$ cat src/rtl/vga_frame_reader_if.sv
// Framebuffer read port between the scan-out reader and the output RAM.
// The reader drives address/enable; the RAM returns one byte per read.
interface vga_frame_reader_if #(
    parameter int ADDR_W = 17
);
    logic [ADDR_W-1:0] RD_ADDR;
    logic              RD_EN;
    logic [7:0]        RD_DATA;

    modport master (
        output RD_ADDR,
        output RD_EN,
        input  RD_DATA
    );

    modport slave (
        input  RD_ADDR,
        input  RD_EN,
        output RD_DATA
    );
endinterface

$ cat src/rtl/vga_frame_reader.sv
// VGA scan-out of a centred grayscale image from the output framebuffer.
// A frame is shown only if IMG_READY was high at its first pixel.
module vga_frame_reader #(
    parameter int H_ACTIVE = 640,
    parameter int H_FP     = 16,
    parameter int H_SYNC   = 96,
    parameter int H_BP     = 48,
    parameter int V_ACTIVE = 480,
    parameter int V_FP     = 10,
    parameter int V_SYNC   = 2,
    parameter int V_BP     = 33,
    parameter int IMG_W    = 320,
    parameter int IMG_H    = 240,
    parameter int ADDR_W   = 17
) (
    input  logic               CLK,
    input  logic               RESET,
    input  logic               PIX_EN,
    input  logic               IMG_READY,
    vga_frame_reader_if.master fb,
    output logic               VGA_HS,
    output logic               VGA_VS,
    output logic               VGA_BLANK_N,
    output logic [7:0]         VGA_R,
    output logic [7:0]         VGA_G,
    output logic [7:0]         VGA_B,
    output logic               FRAME_START,
    output logic               SHOWING
);
    localparam int H_TOTAL = H_ACTIVE + H_FP + H_SYNC + H_BP;
    localparam int V_TOTAL = V_ACTIVE + V_FP + V_SYNC + V_BP;
    localparam int HW      = $clog2(H_TOTAL);
    localparam int VW      = $clog2(V_TOTAL);
    localparam int X0      = (H_ACTIVE - IMG_W) / 2;
    localparam int Y0      = (V_ACTIVE - IMG_H) / 2;

    localparam logic [HW-1:0] H_LAST  = HW'(H_TOTAL - 1);
    localparam logic [HW-1:0] H_ACT   = HW'(H_ACTIVE);
    localparam logic [HW-1:0] H_WLO   = HW'(X0);
    localparam logic [HW-1:0] H_WHI   = HW'(X0 + IMG_W - 1);
    localparam logic [HW-1:0] H_SLO   = HW'(H_ACTIVE + H_FP);
    localparam logic [HW-1:0] H_SHI   = HW'(H_ACTIVE + H_FP + H_SYNC - 1);
    localparam logic [VW-1:0] V_LAST  = VW'(V_TOTAL - 1);
    localparam logic [VW-1:0] V_ACT   = VW'(V_ACTIVE);
    localparam logic [VW-1:0] V_WLO   = VW'(Y0);
    localparam logic [VW-1:0] V_WHI   = VW'(Y0 + IMG_H - 1);
    localparam logic [VW-1:0] V_SLO   = VW'(V_ACTIVE + V_FP);
    localparam logic [VW-1:0] V_SHI   = VW'(V_ACTIVE + V_FP + V_SYNC - 1);

    logic [HW-1:0]     r_h;
    logic [VW-1:0]     r_v;
    logic [ADDR_W-1:0] r_addr;
    logic [ADDR_W-1:0] r_rd_addr;
    logic              r_rd_en;
    logic              r_showing;

    logic              r_d1_hs;
    logic              r_d1_vs;
    logic              r_d1_act;
    logic              r_d1_win;
    logic              r_d1_fs;

    logic              r_hs;
    logic              r_vs;
    logic              r_blank_n;
    logic [7:0]        r_pix;
    logic              r_fs;

    logic              w_h_last;
    logic              w_v_last;
    logic              w_frame0;
    logic              w_active;
    logic              w_in_win;
    logic              w_hs_n;
    logic              w_vs_n;
    logic              w_show;
    logic              w_fetch;
    logic [ADDR_W-1:0] w_addr_cur;

    // Stage 0: decode the current raster position
    always_comb begin
        w_h_last   = (r_h == H_LAST);
        w_v_last   = (r_v == V_LAST);
        w_frame0   = (r_h == '0) && (r_v == '0);
        w_active   = (r_h < H_ACT) && (r_v < V_ACT);
        w_in_win   = w_active
                   && (r_h >= H_WLO) && (r_h <= H_WHI)
                   && (r_v >= V_WLO) && (r_v <= V_WHI);
        w_hs_n     = !((r_h >= H_SLO) && (r_h <= H_SHI));
        w_vs_n     = !((r_v >= V_SLO) && (r_v <= V_SHI));
        // The frame's first pixel already obeys the freshly latched flag
        w_show     = w_frame0 ? IMG_READY : r_showing;
        w_fetch    = w_in_win && w_show;
        w_addr_cur = w_frame0 ? '0 : r_addr;
    end

    always_ff @(posedge CLK or negedge RESET) begin
        if (!RESET) begin
            r_h <= '0;
            r_v <= '0;
        end else if (PIX_EN) begin
            r_h <= w_h_last ? '0 : r_h + HW'(1);
            if (w_h_last) begin
                r_v <= w_v_last ? '0 : r_v + VW'(1);
            end
        end
    end

    // Stage 1: framebuffer request and delayed timing flags
    always_ff @(posedge CLK or negedge RESET) begin
        if (!RESET) begin
            r_showing <= 1'b0;
            r_addr    <= '0;
            r_rd_addr <= '0;
            r_rd_en   <= 1'b0;
            r_d1_hs   <= 1'b1;
            r_d1_vs   <= 1'b1;
            r_d1_act  <= 1'b0;
            r_d1_win  <= 1'b0;
            r_d1_fs   <= 1'b0;
        end else if (PIX_EN) begin
            r_showing <= w_show;
            r_rd_addr <= w_addr_cur;
            r_rd_en   <= w_fetch;
            r_addr    <= w_fetch ? w_addr_cur + ADDR_W'(1)
                                 : w_addr_cur;
            r_d1_hs   <= w_hs_n;
            r_d1_vs   <= w_vs_n;
            r_d1_act  <= w_active;
            r_d1_win  <= w_fetch;
            r_d1_fs   <= w_frame0;
        end
    end

    // Stage 2: RAM data arrives here, aligned with its sync flags
    always_ff @(posedge CLK or negedge RESET) begin
        if (!RESET) begin
            r_hs      <= 1'b1;
            r_vs      <= 1'b1;
            r_blank_n <= 1'b0;
            r_pix     <= 8'h00;
            r_fs      <= 1'b0;
        end else if (PIX_EN) begin
            r_hs      <= r_d1_hs;
            r_vs      <= r_d1_vs;
            r_blank_n <= r_d1_act;
            r_pix     <= r_d1_win ? fb.RD_DATA : 8'h00;
            r_fs      <= r_d1_fs;
        end
    end

    assign fb.RD_ADDR  = r_rd_addr;
    assign fb.RD_EN    = r_rd_en;
    assign VGA_HS      = r_hs;
    assign VGA_VS      = r_vs;
    assign VGA_BLANK_N = r_blank_n;
    assign VGA_R       = r_pix;
    assign VGA_G       = r_pix;
    assign VGA_B       = r_pix;
    assign FRAME_START = r_fs;
    assign SHOWING     = r_showing;
endmodule
$ cat src/flat_wrapper.sv
// flat-port wrapper written by rule: the top's interface ports become plain ports
module vga_frame_reader_flat 
#(
    parameter int H_ACTIVE = 640,
    parameter int H_FP     = 16,
    parameter int H_SYNC   = 96,
    parameter int H_BP     = 48,
    parameter int V_ACTIVE = 480,
    parameter int V_FP     = 10,
    parameter int V_SYNC   = 2,
    parameter int V_BP     = 33,
    parameter int IMG_W    = 320,
    parameter int IMG_H    = 240,
    parameter int ADDR_W   = 17
)
  (CLK, RESET, PIX_EN, IMG_READY, VGA_HS, VGA_VS, VGA_BLANK_N, VGA_R, VGA_G, VGA_B, FRAME_START, SHOWING, fb_RD_ADDR, fb_RD_EN, fb_RD_DATA);
  vga_frame_reader_if #(.ADDR_W(ADDR_W)) fb_i ();
  input  logic CLK;
  input  logic RESET;
  input  logic PIX_EN;
  input  logic IMG_READY;
  output logic VGA_HS;
  output logic VGA_VS;
  output logic VGA_BLANK_N;
  output logic [7:0] VGA_R;
  output logic [7:0] VGA_G;
  output logic [7:0] VGA_B;
  output logic FRAME_START;
  output logic SHOWING;
  output wire logic [$bits(fb_i.RD_ADDR)-1:0] fb_RD_ADDR;
  output wire logic [$bits(fb_i.RD_EN)-1:0] fb_RD_EN;
  input wire logic [$bits(fb_i.RD_DATA)-1:0] fb_RD_DATA;
  assign fb_RD_ADDR = fb_i.RD_ADDR;
  assign fb_RD_EN = fb_i.RD_EN;
  assign fb_i.RD_DATA = fb_RD_DATA;
  vga_frame_reader #(.H_ACTIVE(H_ACTIVE), .H_FP(H_FP), .H_SYNC(H_SYNC), .H_BP(H_BP), .V_ACTIVE(V_ACTIVE), .V_FP(V_FP), .V_SYNC(V_SYNC), .V_BP(V_BP), .IMG_W(IMG_W), .IMG_H(IMG_H), .ADDR_W(ADDR_W)) u_core (.CLK(CLK), .RESET(RESET), .PIX_EN(PIX_EN), .IMG_READY(IMG_READY), .fb(fb_i), .VGA_HS(VGA_HS), .VGA_VS(VGA_VS), .VGA_BLANK_N(VGA_BLANK_N), .VGA_R(VGA_R), .VGA_G(VGA_G), .VGA_B(VGA_B), .FRAME_START(FRAME_START), .SHOWING(SHOWING));
endmodule
$ cat config.mk
export PLATFORM = ihp-sg13g2
export DESIGN_NAME = vga_frame_reader_flat
export DESIGN_NICKNAME = d
export VERILOG_FILES = /design/src/rtl/vga_frame_reader_if.sv /design/src/rtl/vga_frame_reader.sv /design/src/flat_wrapper.sv
export SDC_FILE = /design/constraint.sdc
export NUM_CORES = 1
export LEC_CHECK = 0
export BUFFER_PORTS_ARGS = -buffer_cell sg13g2_buf_4
export CORE_ASPECT_RATIO = 0.5
export CORE_UTILIZATION = 40
export CTS_CLUSTER_DIAMETER = 40
export DETAILED_ROUTE_END_ITERATION = 6
export PLACE_DENSITY_LB_ADDON = 0.25
export SETUP_SLACK_MARGIN = 0.2
export SYNTH_ARGS = -nofsm -noshare
export SYNTH_HDL_FRONTEND = slang
export SYNTH_SLANG_ARGS = --single-unit
$ cat constraint.sdc
create_clock -name CLK -period 1.31 [get_ports CLK]
set_input_delay 0 -clock CLK [delete_from_list [all_inputs] [get_ports CLK]]
set_output_delay 0 -clock CLK [all_outputs]
set_load 0.02 [all_outputs]
Word-level counts from Yosys, hierarchy flattened

Cells that the tools add are included.

Order comparisons: 10
Add/sub/neg operators: 3
Mux-type cells: 6
Eq/ne operators: 2
Reduce and logical (&&, ||, !) cells: 14

Operator list:

| cell                    | count |
|---|---|
| $mux W17                | 2 |
| $le A10 B9 Y1 const B   | 3 |
| $add A10 B1 Y10 const B | 2 |
| $eq A10 B10 Y1 const B  | 2 |
| $logic_not A10 Y1       | 2 |
| $mux W10                | 2 |
| $add A17 B1 Y17 const B | 1 |
| $ge A10 B10 Y1 const B  | 1 |
| $ge A10 B7 Y1 const B   | 1 |
| $ge A10 B8 Y1 const B   | 1 |
| $ge A10 B9 Y1 const B   | 1 |
| $le A10 B10 Y1 const B  | 1 |
| $lt A10 B10 Y1 const B  | 1 |
| $lt A10 B9 Y1 const B   | 1 |
| $logic_and A1 B1 Y1     | 9 |
| $mux W8                 | 1 |
| $logic_not A1 Y1        | 2 |
| $reduce_and A2 Y1       | 1 |
| $mux W1                 | 1 |

Word-level logic and storage cells: 50
Register bits after elaboration: 72

Depth between registers and ports, before layout

Gate-level depths: netlist of the first run.

Depth in word-level cells: 8
Mapped depth: 8
Mapped depth without buffers: 5

Worst setup path after synthesis of the first run

Ideal clock, no wire load.

Path kind: register to register
From: register u_core.r_h[1]
To: register u_core.r_v[8]
Setup time: 130 ps
Data required time: 1,180 ps
Path buffers: 1
Stages on the path, launching flop included: 7
Path slack: 35 ps
Arrival time: 1,145 ps
Cell sequence: dfrbpq_1 > and4_2 > and4_1 > buf_8 > nand4_1 > nor3_1 > xnor2_1

Word-level cells in the longest chain between the ends: 2

Ends and longest elaborated chain:

| what                               | line                    | RTL |
|---|---|---|
| start: declaration                 | vga_frame_reader.sv:50  | `logic [HW-1:0] r_h;` |
| start signal: assignment           | vga_frame_reader.sv:102 | `r_h <= w_h_last ? '0 : r_h + HW'(1);` |
| $eq A10 B10 Y1                     | vga_frame_reader.sv:82  | `w_h_last = (r_h == H_LAST);` |
| $reduce_and A2 Y1 (no source line) | --                      |  |
| end signal: assignment             | vga_frame_reader.sv:104 | `r_v <= w_v_last ? '0 : r_v + VW'(1);` |
| end: declaration                   | vga_frame_reader.sv:51  | `logic [VW-1:0] r_v;` |

No other way between the ends.
A chain may end at the register's enable or synchronous reset.

Worst setup path in the final report of the first run

From: register u_core.r_v[3]
To: register u_core.r_addr[9]

Word-level cells in the longest chain between the ends: 8

Ends and longest elaborated chain:

| what                                                    | line                    | RTL |
|---|---|---|
| branches (longest 7 deep; another with $add A17 B1 Y17) | --                      |  |
| $mux W17 *                                              | vga_frame_reader.sv:125 | `r_addr <= w_fetch ? w_addr_cur + ADDR_W'(1)` |
| end signal: assignment                                  | vga_frame_reader.sv:125 |  |
| end: declaration                                        | vga_frame_reader.sv:52  | `logic [ADDR_W-1:0] r_addr;` |

Mark *: on every way between the ends.

==> impl_metrics.ini, run 1 <==
[placed_design]
place.detailed.hpwl_um = 10000
finalWeightedCongestion = 0.449
portBuffers = 58
dp_cells = 504

[floorplan]
core_mm2 = 0.0159
die_x_um = 219
row_count = 23
dieArea_mm2 = 0.0277
tap_cells = 0
fp.dieH_um = 127
io_pins = 59
initial_core_util = 0.423

[finish]
final_common_cell = buf_1
final_cells = 590
syn_to_final_growth_pct = 40.4
layout.nets = 591
drive_gt1_frac = 0.244
fin_util = 0.594
final_cell_mix = buf_1, buf_4, dfrbpq_1
diodes = 0

[power]
vdd_drop_max_mv = 8.13
power_uw = 6410
leakage_uw = 0.487
p_per_area_mw_per_mm2 = 677

[worst_setup_path]
cp_max_fo = 7
start_kind = flip-flop
r2r_end = u_core.r_addr[9]
critPathLaunch = u_core.r_v[3]
reg2reg_setup_slack_ps = 20
crit-reg2reg-launch = u_core.r_v[3]
worstPathArrival_ps = 1470
cp-endpoint = u_core.r_addr[9]
end_kind = flip-flop
crit_type = reg -> reg
reg2regPathDepth = 7
cp.required_ps = 1490

[cts]
cts_tree = done
cts_htree_levels = 4
clock_latency_ps = 300
cts_buffer_depth = 2
cts-buffers-inserted = 17
clkSlewWorstSetupHoldPaths_ps = 30
root_buffer = buf_8
clock-sinks = 72

[synthesis]
yosysWarnings = 1
netlist_top_cells_area = dfrbpq_1, o21ai_1, nand2_1
mappedNetlistArea_mm2 = 0.00675
synth_area_per_cell_um2 = 16.5
synth_compound_area_frac = 0.111
synth_top_area_frac = 0.523
syn_inst = 408
synth_cell_types = 33
synth_mux_area_frac = 0.0134
yosysTopAreaCell = dfrbpq_1
synthXorXnorAreaFrac = 0.0344
synth_comb_area_leader = simple AND/OR/NAND/NOR gates
synth_seq_cells = 72
synth_nets = 420
yosys.area_share.simple = 0.242
yosysSeqAreaShare = 0.523

[global_route]
grt_pass1_wl_um = 22200
grt_max_degree = 17
grt_pass1_vias = 3556
grt.total_usage = 0.0694
grt_overflow_total = 0
antenna_found_initial = 0

[sta]
skew_ps = 8.67
tightest_slew_ps = 250
maxSlewHeadroom = 0.900
whs_ps = 68.4
setup_tns_ps = 0
hold_viol_final = 0
fin_crit_sh = 0.985
fin_crit_ps = 1290
setup_viol = 0
drv_slew = 0
maxClockFrequency_mhz = 775
drv_fanout = 1
rsz0062_at_grt = yes

[routing]
routed_wl_um = 14400
drtIter0Drc = 120
vias_per_cell = 5.86
drc = 0
dr_total_vias = 3460
wl_metal4_um = 373
metal2_length_um = 7620
dr_wl_metal3_um = 6360
ant_nets = 0
dr.pass1.iters = 4
wl_per_cell_um = 24.3

[run_status]
outcome = finished, violations left
violations = fanout limit

[min_path]
hold_path_depth = 3
hold_class = in -> reg

[run]
max-cap-violations = 0
==> sequential cells by signal (all words and copies together), names as in the netlist <==
register	count
u_core.VGA_HS	1
u_core.r_d1_act	1
u_core.FRAME_START	1
u_core.fb.RD_ADDR	17
u_core.SHOWING	1
u_core.r_d1_vs	1
u_core.r_d1_hs	1
u_core.fb.RD_EN	1
u_core.r_v	10
u_core.VGA_VS	1
u_core.VGA_B	8
u_core.r_h	10
u_core.r_d1_fs	1
u_core.VGA_BLANK_N	1
u_core.r_addr	17
==> cell families after synthesis <==
group | after synthesis
and+or+nand+nor | 172
AOI/OAI and AO/OA | 73
muxes | 5
DFF | 72
buffers and inverters | 70
xor gates and xnor gates | 16
==> cell type report <==
class / count / area, um^2
multi-input combinational: 266 / 2800
timing repair buffer: 192 / 2140
fill: 815 / 6470
sequential: 72 / 3540
inverter: 30 / 167
clock buffer: 22 / 786
clock inverter: 8 / 43.5
==> Yosys cell counts <==
library cell	count
dfrbpq_1	72
nand2_1	46
o21ai_1	45
buf_1	30
inv_1	30
nand3_1	25
nand4_1	20
nor2_1	14
and2_1	12
nand3b_1	11
xnor2_1	11
a21o_1	10
a221oi_1	9
a21oi_1	8
and4_1	8
nor3_1	7
nor2b_1	6
buf_4	5
mux2_1	5
nor4_1	5
xor2_1	5
and3_1	4
buf_2	4
nand2b_1	3
or2_1	3
or3_1	3
a22oi_1	1
and3_2	1
and4_2	1
buf_8	1
nor2_2	1
nor4_2	1
or4_1	1
==> worst max-delay path, cell delays in order, from the launching register on <==
cell	delay, ps
dfrbpq_2	200
and4_1	160
o21ai_1	150
a221oi_1	230
buf_4	180
buf_8	90
a21o_1	100
nand3_1	70
==> per-layer routing <==
| metal | share of wire | vias up | track usage |
|---|---|---|---|
| Metal2 | 0.53 | 1578 | 0.170 |
| Metal4 | 0.026 | 0 | 0 |
| Metal1 | - | 1814 | - |
| Metal3 | 0.44 | 68 | 0.114 |
| Metal5 | 0 | - | 0 |
==> where the power goes <==
group / switching (uW) / total (uW) / internal, uW
logic: 278 / 581 / 302
registers: 84.5 / 3160 / 3070
clock network: 785 / 2670 / 1890
total: 1150 / 6410 / 5260
==> per-stage QoR <==
step / worst slack (ps) / instance area (um^2)
floorplan: 56.7 / 6790
global placement: 10.4 / 7870
detailed placement: 1.87 / 7870
CTS: 89.5 / 9180
finish: 19.3 / 9470
global route: -21.0 / 9470
==> what timing repair did <==
| action | CTS | global route |
|---|---|---|
| resized for setup | 25 | 26 |
| hold endpoints to repair | 15 | 0 |
| gates cloned | 0 | 0 |
| hold buffers | 11 | 0 |
| setup endpoints to repair | 42 | 48 |
| setup buffers | 22 | 23 |
| pin swaps | 28 | 28 |
==> worst min path at each step <==
stage | startpoint | endpoint | slack (ps)
4_1_cts | PIX_EN | u_core.r_h[3] | 60
3_3_place_gp | fb_RD_DATA[6] | u_core.VGA_B[6] | 170
5_1_grt | PIX_EN | u_core.fb.RD_ADDR[16] | 80
3_5_place_dp | fb_RD_DATA[6] | u_core.VGA_B[6] | 170
6_report | PIX_EN | u_core.fb.RD_ADDR[16] | 70
2_1_floorplan | RESET | u_core.FRAME_START | 100
Note: power is estimated with default switching activity, not from simulation.
==> run 2: changes to the inputs <==
BUFFER_PORTS_ARGS = default   (was -buffer_cell sg13g2_buf_4)
DONT_BUFFER_PORTS = 1   (was default)
PLACE_DENSITY_LB_ADDON = default   (was 0.25)
==> run 2 against run 1 <==
  * The run ends with hold timing, fanout limit unresolved
  * Flip-flop and latch count unchanged
  * Register-to-register slack improved by 30 ps
  * Global-route usage decreased by 0.25 points
  * Core utilization decreased by 3.0 points
  * Fmax increased by 2.7%
  * Largest cell class unchanged
  * Largest power group unchanged
  * Highest routed layer is now Metal5
==> impl_metrics.ini, run 2 (synthesized netlist as in run 1, its figures left out) <==
[finish]
fin_area_mm2 = 0.00899
multiInputGateArea_mm2 = 0.00283
layout.nets = 531
ff_latch_area_mm2 = 0.00357
final_common_cell = buf_1
fillCellCount = 808
syn_to_final_growth_pct = 33.2
fin_util = 0.564
final_cell_mix = buf_1, dfrbpq_1, o21ai_1
drive_gt1_frac = 0.192
diodes = 0
final_cells = 532

[placed_design]
finalWeightedCongestion = 0.436
place.detailed.hpwl_um = 8450
place_area_mm2 = 0.00685
portBuffers = 0
dp_cells = 419

[global_route]
grt_pass1_vias = 3318
busiest_layer = Metal2
grt_max_degree = 73
grt.total_usage = 0.0669
grt_overflow_total = 0
grt_use_metal2 = 0.170
grt_pass1_wl_um = 21800
metal4_usage = 0
grtUsagemetal3 = 0.106
antenna_found_initial = 0

[worst_setup_path]
cp_max_fo = 8
worstPathArrival_ps = 1420
end_kind = flip-flop
crit_slowest_cell = dfrbpq_2
crit_type = reg -> reg
cp.required_ps = 1470
cp_common_cell = buf_2
slowest_delay_ps = 210
start_kind = flip-flop
crit_chain = buf_8 -> o21ai_1 -> or3_1 -> buf_2 -> a221oi_1 -> buf_2 -> nand3b_1 -> nand4_1

[floorplan]
io_pins = 59
initial_core_util = 0.423
dieArea_mm2 = 0.0277
die_x_um = 219
core_mm2 = 0.0159
row_count = 23
fp.dieH_um = 127
tap_cells = 0

[cts]
cts_htree_levels = 4
root_buffer = buf_8
cts_buffer_depth = 2
clock_latency_ps = 300
cts-buffers-inserted = 17
clock-sinks = 72
cts_tree = done
clkSlewWorstSetupHoldPaths_ps = 30

[routing]
metal2_length_um = 7480
drtIter0Drc = 224
ant_nets = 0
drc = 0
dr_total_vias = 3365
routed_wl_um = 14100
dr.pass1.iters = 4
dr_wl_metal3_um = 6080
wl_metal4_um = 462
wl_per_cell_um = 26.4
vias_per_cell = 6.33

[run_status]
outcome = finished, violations left
violations = hold timing, fanout limit

[power]
p_per_area_mw_per_mm2 = 712
leakage_uw = 0.513
vdd_drop_max_mv = 8.72

[sta]
maxClockFrequency_mhz = 796
rsz0062_at_grt = yes
fin_crit_ps = 1260
fin_crit_sh = 0.959
skew_ps = 9.22
whs_ps = -186
setup_tns_ps = 0
drv_slew = 0
drv_fanout = 1
maxSlewHeadroom = 0.883
hold_viol_final = 90
tightest_slew_ps = 294
setup_viol = 0

[min_path]
hold_class = in -> reg

[run]
max-cap-violations = 0
run 2: changes by cell type in the layout (fill, tap and decap cells not counted), moves of 14 or more:
cell,previous run,this run
buf_1,92,65
buf_4,66,5
dfrbpq_1,64,50
dfrbpq_2,8,22
dlygate4sd3_1,11,37
run 2: cell type report:
cell class / count / share of cell area
clock buffer: 24 / 0.0890
clock inverter: 8 / 0.00484
inverter: 30 / 0.0184
multi-input combinational: 266 / 0.314
sequential: 72 / 0.397
timing repair buffer: 132 / 0.177
run 2: power by group:
part | switching, uW | internal [uW] | total [uW]
Sequential | 100 | 3080 | 3180
Clock | 792 | 1900 | 2690
Combinational | 232 | 289 | 521
run 2: path summary, 6_finish.rpt:
kind                          startpoint                   end  slack (ps)  cells after the start
max                        u_core.r_h[7]     u_core.r_addr[13]          50                      8
min                               PIX_EN       u_core.VGA_B[0]        -190                      1
max reg2reg                u_core.r_h[7]     u_core.r_addr[13]          50                      8
min reg2reg                u_core.r_v[1]         u_core.r_v[1]         300                      1
max in group asynchronous          RESET  u_core.fb.RD_ADDR[2]        1440                      0
min in group asynchronous          RESET    u_core.VGA_BLANK_N        -180                      0
run 2: what timing repair did:
item / CTS / global route
gates resized for setup: 46 / 27
pin swaps: 49 / 27
hold buffers: 35 / 2
endpoints found under the setup margin: 43 / 51
endpoints found under the hold margin: 112 / 90
setup buffers: 29 / 15
run 2: through the flow:
stage / power (uW) / hold WS, ps / setup slack, ps
final: 6400 / -186 / 53.1
after global routing: 6570 / -171 / -16.2
after CTS: 6360 / -175 / 108
after detailed placement: 3480 / 107 / -1.34
after global placement: 3470 / 104 / -4.46
after floorplan: 3400 / 97.0 / 56.7
run 2: worst max-delay path, delay by kind of cell (launching register included):
family,cells,cell delay (ps)
simple gates,3,370
buf+inv,3,350
compound gates,2,210
flops,1,210
run 2: metal layers:
metal | up-vias | share of wire
Metal2 | 1565 | 0.53
Metal4 | 2 | 0.033
Metal3 | 99 | 0.43
Metal1 | 1699 | -
Metal5 | - | 0.0018
